File: src/rtl/id_pkg.sv
// id_pkg: MIPS opcode/funct constants, control bundle and decode helper for the ID stage
package id_pkg;
  localparam logic [5:0] OP_R    = 6'h00;
  localparam logic [5:0] OP_J    = 6'h02;
  localparam logic [5:0] OP_JAL  = 6'h03;
  localparam logic [5:0] OP_BEQ  = 6'h04;
  localparam logic [5:0] OP_BNE  = 6'h05;
  localparam logic [5:0] OP_ORI  = 6'h0d;
  localparam logic [5:0] OP_LUI  = 6'h0f;
  localparam logic [5:0] OP_LW   = 6'h23;
  localparam logic [5:0] OP_SW   = 6'h2b;
  localparam logic [5:0] F_JR    = 6'h08;
  localparam logic [5:0] F_ADDU  = 6'h21;
  localparam logic [5:0] F_SUBU  = 6'h23;
  typedef enum logic [1:0] {EXT_ZERO = 2'd0, EXT_SIGN = 2'd1, EXT_LUI = 2'd2} ext_e;
  typedef struct packed {
    logic regwrite;
    logic memread;
    logic memwrite;
    ext_e ext_mode;
    logic is_branch;
    logic is_jump;
    logic uses_rs;
    logic uses_rt;
  } ctrl_t;
  function automatic ctrl_t decode(input logic [5:0] op, input logic [5:0] funct);
    ctrl_t c;
    c = '0;
    case (op)
      OP_R: begin
        if (funct == F_ADDU || funct == F_SUBU) begin
          c.regwrite = 1'b1;
          c.uses_rs = 1'b1;
          c.uses_rt = 1'b1;
        end else if (funct == F_JR) begin
          c.is_jump = 1'b1;
          c.uses_rs = 1'b1;
        end
      end
      OP_ORI: begin
        c.regwrite = 1'b1;
        c.uses_rs = 1'b1;
      end
      OP_LUI: begin
        c.regwrite = 1'b1;
        c.ext_mode = EXT_LUI;
      end
      OP_LW: begin
        c.regwrite = 1'b1;
        c.memread = 1'b1;
        c.ext_mode = EXT_SIGN;
        c.uses_rs = 1'b1;
      end
      OP_SW: begin
        c.memwrite = 1'b1;
        c.ext_mode = EXT_SIGN;
        c.uses_rs = 1'b1;
        c.uses_rt = 1'b1;
      end
      OP_BEQ, OP_BNE: begin
        c.is_branch = 1'b1;
        c.ext_mode = EXT_SIGN;
        c.uses_rs = 1'b1;
        c.uses_rt = 1'b1;
      end
      OP_J: c.is_jump = 1'b1;
      OP_JAL: begin
        c.regwrite = 1'b1;
        c.is_jump = 1'b1;
      end
      default: c = '0;
    endcase
    return c;
  endfunction
endpackage

File: src/rtl/id_stage_grf_bypass.sv
// grf_bypass: 2R1W register file, register 0 hardwired to zero, same-cycle write visible on reads
module grf_bypass
  import id_pkg::*;
#(
  parameter int DATA_W = 32,
  parameter int REG_NUM = 32,
  localparam int ADDR_W = $clog2(REG_NUM)
) (
  input  logic              clk,
  input  logic              reset,
  input  logic              we,
  input  logic [ADDR_W-1:0] wa,
  input  logic [DATA_W-1:0] wd,
  input  logic [ADDR_W-1:0] ra1,
  input  logic [ADDR_W-1:0] ra2,
  output logic [DATA_W-1:0] rd1,
  output logic [DATA_W-1:0] rd2
);
  logic [DATA_W-1:0] regs [REG_NUM];
  always_ff @(posedge clk or posedge reset)
    if (reset) for (int i = 0; i < REG_NUM; i++) regs[i] <= '0;
    else if (we && wa != '0) regs[wa] <= wd;
  assign rd1 = ra1 == '0 ? '0 : (we && wa == ra1) ? wd : regs[ra1];
  assign rd2 = ra2 == '0 ? '0 : (we && wa == ra2) ? wd : regs[ra2];
endmodule

File: src/rtl/id_stage.sv
// id_stage: MIPS decode with bypassed register read, branch/jump resolution, hazard stall and ID/EX register
module id_stage
  import id_pkg::*;
#(
  parameter int DATA_W = 32,
  parameter int REG_NUM = 32,
  parameter int LINK_REG = REG_NUM - 1,
  localparam int ADDR_W = $clog2(REG_NUM)
) (
  input  logic              clk,
  input  logic              reset,
  input  logic              if_valid,
  input  logic [31:0]       if_pc,
  input  logic [31:0]       if_instr,
  output logic              id_ready,
  output logic              br_taken,
  output logic [31:0]       br_target,
  input  logic              flush,
  input  logic              mem_we,
  input  logic [ADDR_W-1:0] mem_addr,
  input  logic [DATA_W-1:0] mem_data,
  input  logic              wb_we,
  input  logic [ADDR_W-1:0] wb_addr,
  input  logic [DATA_W-1:0] wb_data,
  input  logic              ex_ready,
  output logic              ex_valid,
  output logic [31:0]       ex_pc,
  output logic [31:0]       ex_instr,
  output logic [DATA_W-1:0] ex_rd1,
  output logic [DATA_W-1:0] ex_rd2,
  output logic [DATA_W-1:0] ex_imm,
  output logic [ADDR_W-1:0] ex_dst,
  output logic              ex_regwrite,
  output logic              ex_memread,
  output logic              ex_memwrite
);
  logic [5:0] op;
  logic [15:0] imm;
  logic [ADDR_W-1:0] rs, rt, rd, dst;
  logic [DATA_W-1:0] rf1, rf2, op1, op2, ext;
  logic [31:0] pc4, sext32;
  logic is_jr, hazard, advance, ld;
  ctrl_t c;
  assign op = if_instr[31:26];
  assign imm = if_instr[15:0];
  assign rs = if_instr[21 +: ADDR_W];
  assign rt = if_instr[16 +: ADDR_W];
  assign rd = if_instr[11 +: ADDR_W];
  assign c = decode(op, if_instr[5:0]);
  grf_bypass #(.DATA_W(DATA_W), .REG_NUM(REG_NUM)) u_grf (
    .clk(clk), .reset(reset), .we(wb_we), .wa(wb_addr), .wd(wb_data),
    .ra1(rs), .ra2(rt), .rd1(rf1), .rd2(rf2)
  );
  // MEM beats WB; the register file already covers WB write-through and $0
  assign op1 = (rs != '0 && mem_we && mem_addr == rs) ? mem_data : rf1;
  assign op2 = (rt != '0 && mem_we && mem_addr == rt) ? mem_data : rf2;
  assign sext32 = 32'($signed(imm));
  assign ext = c.ext_mode == EXT_LUI ? DATA_W'({imm, 16'h0000}) :
               c.ext_mode == EXT_SIGN ? DATA_W'($signed(imm)) : DATA_W'(imm);
  assign is_jr = c.is_jump & (op == OP_R);
  assign dst = ~c.regwrite ? '0 : op == OP_R ? rd : op == OP_JAL ? ADDR_W'(LINK_REG) : rt;
  assign hazard = ex_valid & ex_regwrite & (ex_dst != '0) &
                  ((c.uses_rs & (rs == ex_dst)) | (c.uses_rt & (rt == ex_dst))) &
                  (ex_memread | c.is_branch | is_jr);
  assign advance = ~ex_valid | ex_ready;
  assign id_ready = flush | (advance & ~hazard);
  assign br_taken = if_valid & id_ready & ~flush &
                    ((c.is_branch & ((op1 == op2) ^ (op == OP_BNE))) | c.is_jump);
  assign pc4 = if_pc + 32'd4;
  assign br_target = ~br_taken ? pc4 :
                     c.is_branch ? pc4 + {sext32[29:0], 2'b00} :
                     is_jr ? op1[31:0] : {pc4[31:28], if_instr[25:0], 2'b00};
  assign ld = if_valid & ~hazard & ~flush;
  // bubbles and flushes clear the whole ID/EX word, not just the valid bit
  always_ff @(posedge clk or posedge reset)
    if (reset) begin
      ex_valid <= 1'b0;
      ex_pc <= '0;
      ex_instr <= '0;
      ex_rd1 <= '0;
      ex_rd2 <= '0;
      ex_imm <= '0;
      ex_dst <= '0;
      ex_regwrite <= 1'b0;
      ex_memread <= 1'b0;
      ex_memwrite <= 1'b0;
    end else if (flush | advance) begin
      ex_valid <= ld;
      ex_pc <= ld ? if_pc : '0;
      ex_instr <= ld ? if_instr : '0;
      ex_rd1 <= ld ? op1 : '0;
      ex_rd2 <= ld ? op2 : '0;
      ex_imm <= ld ? ext : '0;
      ex_dst <= ld ? dst : '0;
      ex_regwrite <= ld & (dst != '0);
      ex_memread <= ld & c.memread;
      ex_memwrite <= ld & c.memwrite;
    end
endmodule

File: config.mk
export PLATFORM = ihp-sg13g2
export DESIGN_NAME = id_stage
export DESIGN_NICKNAME = d
export VERILOG_FILES = /design/src/rtl/id_pkg.sv /design/src/rtl/id_stage_grf_bypass.sv /design/src/rtl/id_stage.sv
export SDC_FILE = /design/constraint.sdc
export NUM_CORES = 2
export LEC_CHECK = 0
export ABC_CLOCK_PERIOD_IN_PS = 52100
export BUFFER_PORTS_ARGS = -buffer_cell sg13g2_buf_2
export CAP_MARGIN = 20
export CORE_MARGIN = 25
export CORE_UTILIZATION = 56
export CTS_BUF_LIST = sg13g2_buf_16
export DETAILED_ROUTE_END_ITERATION = 8
export PLACE_DENSITY = 0.82
export SLEW_MARGIN = 20
export SYNTH_ARGS = -nofsm -noshare
export SYNTH_HDL_FRONTEND = slang
export SYNTH_HIERARCHICAL = 1
export SYNTH_SLANG_ARGS = --single-unit
File: constraint.sdc
create_clock -name clk -period 52.1 [get_ports clk]
set_input_delay 10.42 -clock clk [delete_from_list [all_inputs] [get_ports clk]]
set_output_delay 10.42 -clock clk [all_outputs]
set_load 0.05 [all_outputs]
# ---- After elaboration in Yosys (flattened, before gate mapping)
# Cells that the tools add are included.
# Widths: inputs -> output; s select.
dict set report word_totals {
  register_bits 1193
  out_inout_bits 203
}
dict set report op_classes {
  reduce_logical 23
  add_sub_neg 2
  n_eq_ne 20
  n_bitwise 31
  magnitude_cmp 4
  n_mux 41
}
# operator count
set ops {}
lappend ops {{$bwmux 1024} 1}
lappend ops {{$mux 32} 21}
lappend ops {{$bmux 32 s5} 2}
lappend ops {{$demux 32 s5} 1}
lappend ops {{$add 32x3->32 const B} 1}
lappend ops {{$add 32x32->32} 1}
lappend ops {{$eq 32x32->1} 1}
lappend ops {{$eq 5x5->1} 6}
lappend ops {{$reduce_bool 5->1} 5}
lappend ops {{$eq 6x6->1 const B} 4}
lappend ops {{$mux 5} 4}
lappend ops {{$eq 6x4->1 const B} 3}
lappend ops {{$ge 6x6->1 const B} 3}
lappend ops {{$not 5->6} 3}
lappend ops {{$and 1x1->1} 17}
lappend ops {{$eq 6x2->1 const B} 2}
lappend ops {{$eq 6x3->1 const B} 2}
lappend ops {{$logic_not 5->1} 2}
lappend ops {{$logic_and 1x1->1} 8}
lappend ops {{$pmux 1 s2} 4}
lappend ops {{$reduce_or 4->1} 2}
lappend ops {{$or 1x1->1} 7}
lappend ops {{$logic_not 6->1} 1}
lappend ops {{$lt 6x1->1 const B} 1}
lappend ops {{other kinds (11)} 19}

# ---- Depth between registers and ports, before layout
dict set report depth {
  word_depth 15
  depth_mapped 24
}

# ---- Modules after synthesis
# The synthesis kept the hierarchy.
# mod cells_each instances area_each_um2 seq_area_each_um2
set by_module_without_submodules {}
lappend by_module_without_submodules {grf_bypass 4012 1 102308.6 48596.9}
lappend by_module_without_submodules {id_stage 1847 1 24693.3 8279.1}

# ---- Least setup slack after synthesis
# OpenSTA, ideal clock, no wires.
dict set report synth_path {
  path_kind {input-to-output}
  from {in if_instr[23]}
  to {out br_target[6]}
  required_time_ps 41680
  slack_ps 28430
  arrival_ps 13250
  path_stages 20
  path_buffers 6
  path_cell_list {buf_8 > buf_8 > buf_4 > mux4_1 > mux4_1 > a22oi_1 > a21oi_1 > buf_1 > inv_1 > nor2_1 > a221oi_1 > nand4_1 > nor4_1 > a21oi_1 > nor3_1 > buf_2 > inv_1 > buf_4 > and4_1 > nor4_1}
}
dict set report synth_between {
  elab_chain_len 13
  elab_cells_between_ends 32
  classes_between {eq/ne (4); mux (9); bitwise (14); reduce/logical (5)}
}
# item line_no
set synth_rtl {}
lappend synth_rtl {{start, declared} id_stage.sv:14} ;# input logic [31:0] if_instr,
lappend synth_rtl {{$not 5->6 (implied by the code)} id_stage_grf_bypass.sv:23} ;# assign rd1 = ra1 == '0 ? '0 : (we && wa == ra1) ? wd : regs[ra1];
lappend synth_rtl {{$bmux 32 s5} id_stage_grf_bypass.sv:23}
lappend synth_rtl {{$mux 32 (implied by the code) (2 in series)} id_stage_grf_bypass.sv:23}
lappend synth_rtl {{$mux 32} id_stage_grf_bypass.sv:23}
lappend synth_rtl {{$mux 32 (*)} id_stage_grf_bypass.sv:23}
lappend synth_rtl {{named net rf1[28]} id_stage.sv:40} ;# logic [DATA_W-1:0] rf1, rf2, op1, op2, ext;
lappend synth_rtl {{$mux 32 (*)} id_stage.sv:55} ;# assign op1 = (rs != '0 && mem_we && mem_addr == rs) ? mem_data : rf1;
lappend synth_rtl {{$eq 32x32->1 (*)} id_stage.sv:68} ;# ((c.is_branch & ((op1 == op2) ^ (op == OP_BNE))) | c.is_jump);
lappend synth_rtl {{$xor 1x1->1 (*)} id_stage.sv:68}
lappend synth_rtl {{$and 1x1->1 (*)} id_stage.sv:68}
lappend synth_rtl {{$or 1x1->1 (*)} id_stage.sv:68}
lappend synth_rtl {{$and 1x1->1 (*)} id_stage.sv:67} ;# assign br_taken = if_valid & id_ready & ~flush &
lappend synth_rtl {{named net br_taken} id_stage.sv:16} ;# output logic br_taken,
lappend synth_rtl {{$mux 32 (*)} id_stage.sv:70} ;# assign br_target = ~br_taken ? pc4 :
lappend synth_rtl {{end, declared} id_stage.sv:17} ;# output logic [31:0] br_target,
# The timed path passes the listed nets; every way through them passes the cells marked *. The select of a mux whose other input is x is not followed.

# ---- Worst setup path in the final report
dict set report layout_path {
  from {in if_instr[16]}
  to {out br_target[19]}
}
dict set report layout_between {
  elab_chain_len 13
  elab_cells_between_ends 30
  classes_between {eq/ne (4); mux (7); bitwise (14); reduce/logical (5)}
}
# item line_no
set layout_rtl {}
lappend layout_rtl {{$not 5->6 (implied by the code)} id_stage_grf_bypass.sv:24} ;# assign rd2 = ra2 == '0 ? '0 : (we && wa == ra2) ? wd : regs[ra2];
lappend layout_rtl {{$bmux 32 s5} id_stage_grf_bypass.sv:24}
lappend layout_rtl {{$mux 32 (implied by the code) (2 in series)} id_stage_grf_bypass.sv:24}
lappend layout_rtl {{$mux 32} id_stage_grf_bypass.sv:24}
lappend layout_rtl {{$mux 32 (*)} id_stage_grf_bypass.sv:24}
lappend layout_rtl {{named net rf2[28]} id_stage.sv:40}
lappend layout_rtl {{$mux 32 (*)} id_stage.sv:56} ;# assign op2 = (rt != '0 && mem_we && mem_addr == rt) ? mem_data : rf2;
lappend layout_rtl {{$eq 32x32->1 (*)} id_stage.sv:68}
lappend layout_rtl {{$xor 1x1->1 (*)} id_stage.sv:68}
lappend layout_rtl {{$and 1x1->1 (*)} id_stage.sv:68}
lappend layout_rtl {{$or 1x1->1 (*)} id_stage.sv:68}
lappend layout_rtl {{$and 1x1->1 (*)} id_stage.sv:67}
lappend layout_rtl {{$mux 32 (*)} id_stage.sv:70}
# Marked as above.

==> results.md <==
- The total power draw is approximately 2.8 mW.
- The library cell used most frequently in the layout, excluding fill and tap cells, is sg13g2_mux2_1.
- Of the total power, the clock network draws 31.9%.
- The count of mapped cells out of synthesis is 5,859.
- From synthesis to final layout, the design area changed by 7.63%.
- The via count of the first global-routing pass is 53.3k.
- The clock network latency to the later pin of the worst-skew pair is 0.43 ns.
- The reg2reg setup slack is a little under 50 ns.
- For the worst flop-to-flop path, the logic depth is 15.
- The worst hold path terminates at ex_rd1[31].
- The complex-gate fraction of the synthesized area is 7.05%.
- Clock tree synthesis selected as its root buffer the cell sg13g2_buf_16.
- For this run, the total global-route usage over all layers was measured as between 10% and 20%.
- The worst slack on hold paths is 0.292 ns.
- In this run the worst path has a maximum fanout of 8.
- The run finished, with violations left.
- The simple-gate share of the synthesized area is roughly 8.4%.
- The portion of synthesized area spent on multiplexers is 29.8%.
- Clock skew on the completed layout was measured at approximately 0.017 ns.
- Counting every net in the synthesized netlist gives 6,004.
- The maximum number of pins on one net before global-route repair is 17.
- The number of cells in the finished layout apart from fillers is about 6.6k.
- Summing over every cut layer, the via total after detailed routing is roughly 55k.
- In this run the most critical hold path is launched from ex_rd1[31].
- The detailed-placement wirelength estimate is about 250,000 µm.
- Data arrives at the worst endpoint at approximately 17 ns.
- The area inside the core boundary is approximately 0.22 mm².
- In this run, synthesis produced a sequential element count of 1,161.
- Hold repair after CTS inserted 0 buffers.
- The class of the most critical hold timing path is reg2reg.
- IR analysis of the VDD net gives a maximum drop of 0.421 mV.
- The number of distinct library cell variants in the gate-level netlist after synthesis is 40.
- The kind of start point of the critical path is a primary input.
- Setup violations remaining at the end of the flow were counted as 0.
- Setup repair after global routing left no endpoint under its margin.
- The largest family of logic cells by synthesized area is multiplexers.
- Net switching is 20.2% of the power.
- After clock tree synthesis, the clock-pin slew on the worst setup and hold paths is 0.02 ns.
- The share of total power dissipated in combinational logic is 14.0%.
- The sequential element share of the synthesized area is 44.8%.
- After detailed placement, the design holds a cell count of approximately 6.4k.
- Dividing total power by cell area gives a power density of 20.2 mW/mm².
- The worst register-to-register path begins at ex_dst[2].
- The post-route fraction of the period consumed by the critical path is 52.5%.
- After routing, the total negative slack on setup checks comes to 0 ns.
- The number of clock buffers added by TritonCTS is 195.
- Headroom to the max-slew limit came out at 25.1%.
- The first global-routing pass estimated 472,000 µm of wire.
- For this design, the sink count on the clock tree is about 1.2k.
- The number of antenna violations at the first check in global routing was 4.
- The max-slew violation count is 0.
- Post-CTS repair changed the size of 0 cells.
- The top cell types in the final layout, fill and taps aside, are 1,217 x sg13g2_mux2_1, 1,161 x sg13g2_dfrbpq_1, 964 x sg13g2_buf_1.
- The number of rows created at floorplan is 125.
- Pin placement for this block handled ~350 I/O pins.
- The checks that failed: max-fanout violations.
- The smallest clock period supported by the final layout is computed as 27.34 ns.
- Along the worst hold path, the cell count comes to 2.
- The routed wire length per instance is 50.4 µm.
- The number of hold violations in the final report came to 0.
- For this run, design rule violations remaining after detail routing come to 0.
- For the worst setup path, the data required time is 41.68 ns.
- Buffers added to address setup during post-CTS repair amount to 0.
- The leakage power of the design is about 6600 nW.
- In this run the number of H-tree levels came out at 5.
- The critical path is of the in2out type.
- The transition time at the pin with the least slew margin is 1.88 ns.
- For this run, the detailed router's first-pass iteration total came to 7.
- TritonCTS built the clock tree.
- The total routed wirelength is 334,000 µm.
- Summed over all layers, the global routing overflow is 0.
- The number of maximum-capacitance constraint violations is 0.
- The worst setup path is captured at a primary output.
- The starting density of the core is 56.5%.
- In this run the tool buffered the top-level ports with 347 buffer cells.
- The number of nets with antenna violations after detailed routing is 0.
- The overall die area is 0.277 mm².
- During synthesis, Yosys emitted a total of 4 warnings.
- At the end of routability-driven placement, the weighted congestion stood at 0.631.
- The die is 526 µm wide.
- The capture instance of the worst register-to-register path is ex_rd2[27].
- The mean instance size in the synthesized netlist is ~22 µm².
- Summing the areas of all xor and xnor instances in the mapped netlist gives 1.23% of the synthesized area.
- The internal portion of the total power is 2.20 mW.
- The share of total power dissipated in sequential elements is 54.1%.
- The clock passes through at most 4 buffers.
- Of the cells placed in the final design, the portion with a size suffix greater than 1 is 9.10%.
- Static timing analysis puts the maximum clock frequency at 36.6 MHz.
- The max-fanout violation count is 1.
- The via-per-instance ratio is 8.36.
- From bottom edge to top edge, the die measures 526 µm.
- In the final design database the tool counted 6,749 nets.
- The switching power of the nets is 559 µW.
- The flow inserted 0 tap cells.
- The total standard cell area after synthesis is 0.127 mm².
- The first routing iteration left 5,287 violations.
flip-flops by register name, indices dropped and copies added (netlist names), 5 cells and up:
name,cells
ex_dst,5
ex_imm,32
ex_instr,32
ex_pc,32
ex_rd1,32
ex_rd2,32
u_grf/regs,992
power groups by stage:
stage | clock network, mW | registers [mW] | logic (mW)
floorplan | 0 | 1.55 | 0.286
global placement | 0 | 1.49 | 0.361
detailed placement | 0 | 1.49 | 0.369
CTS | 0.868 | 1.49 | 0.376
global route | 0.901 | 1.50 | 0.405
finish | 0.882 | 1.49 | 0.386
stage by stage:
| stage | instance area [µm²] | setup WS (ns) | util, % |
|---|---|---|---|
| final | 137000 | 24.76 | 60.8 |
| after detailed placement | 127000 | 25.19 | 56.6 |
| after CTS | 137000 | 25.12 | 60.8 |
| after floorplan | 127000 | 24.86 | - |
| after global placement | 127000 | 25.31 | 56.6 |
| after global routing | 137000 | 24.62 | 60.8 |
kinds of logic after synthesis:
group	Yosys count
AND/OR/NAND/NOR	1153
AO/OA/AOI/OAI	847
buffers and inverters	958
flip-flops	1161
multiplexers	1632
XOR/XNOR	108
cell type report:
class	instances	area, µm²
diodes	1	5.44
clock buffers	210	9530
clock inverters	1	5.44
fillers	10000	88100
inverters	195	1070
multi-input cells	3740	59100
flip-flops and latches	1161	56900
repair buffers	1311	10100
critical path: stages:
cell             delay (ns)
sg13g2_buf_2           0.13
sg13g2_buf_1           0.25
sg13g2_buf_1           0.37
sg13g2_buf_1           0.26
sg13g2_buf_1           0.33
sg13g2_buf_1           0.31
sg13g2_buf_1           0.32
sg13g2_buf_1           0.28
sg13g2_buf_1           0.34
sg13g2_mux4_1          0.25
sg13g2_o21ai_1         0.07
sg13g2_a22oi_1         0.11
sg13g2_nand4_1         0.26
sg13g2_a21oi_1         0.40
sg13g2_nand2b_1        0.16
sg13g2_nor4_1          0.06
sg13g2_nor3_1          0.15
sg13g2_nand4_1         0.13
sg13g2_nor4_1          0.29
sg13g2_a21oi_1         0.13
sg13g2_nor3_1          0.58
sg13g2_buf_1           0.28
sg13g2_buf_1           0.18
sg13g2_buf_1           0.18
sg13g2_nor2_1          0.07
sg13g2_mux2_1          0.13
sg13g2_a221oi_1        0.23
sg13g2_buf_2           0.23
metal layers:
layer   GRT usage, %  up-vias  wire length, µm
Metal5         0.183        -             2230
Metal4          1.83      203            28500
Metal3          25.2     3557           157000
Metal2          32.9    27100           145000
Metal1             -    24400                -
worst max-delay path by stage:
stage | start | endpoint | slack, ns | depth (start not counted)
after floorplan | reset | u_grf/regs[0] | 24.86 | 1
after global placement | if_instr[16] | br_target[16] | 25.31 | 28
after detailed placement | if_instr[16] | br_target[19] | 25.19 | 28
after CTS | if_instr[16] | br_target[19] | 25.12 | 28
after global routing | if_instr[16] | br_target[19] | 24.62 | 29
final | if_instr[16] | br_target[19] | 24.76 | 28
cell usage after synthesis (all sizes together):
cell type | n | area, µm²
a21o | 32 | 406
a21oi | 163 | 1490
a221oi | 141 | 2050
a22oi | 208 | 2260
and2 | 51 | 463
and3 | 13 | 165
and4 | 12 | 174
buf | 763 | 9980
dfrbpq | 1161 | 56900
inv | 195 | 1070
mux2 | 1217 | 22100
mux4 | 415 | 15800
nand2 | 216 | 1590
nand2b | 165 | 1510
nand3 | 85 | 771
nand3b | 14 | 178
nand4 | 100 | 1090
nor2 | 214 | 1570
nor2b | 33 | 307
nor3 | 104 | 994
nor4 | 67 | 893
o21ai | 303 | 2750
or2 | 32 | 290
or3 | 13 | 165
or4 | 34 | 494
xnor2 | 73 | 1060
xor2 | 35 | 508
Power figures use the tool's default switching activity.
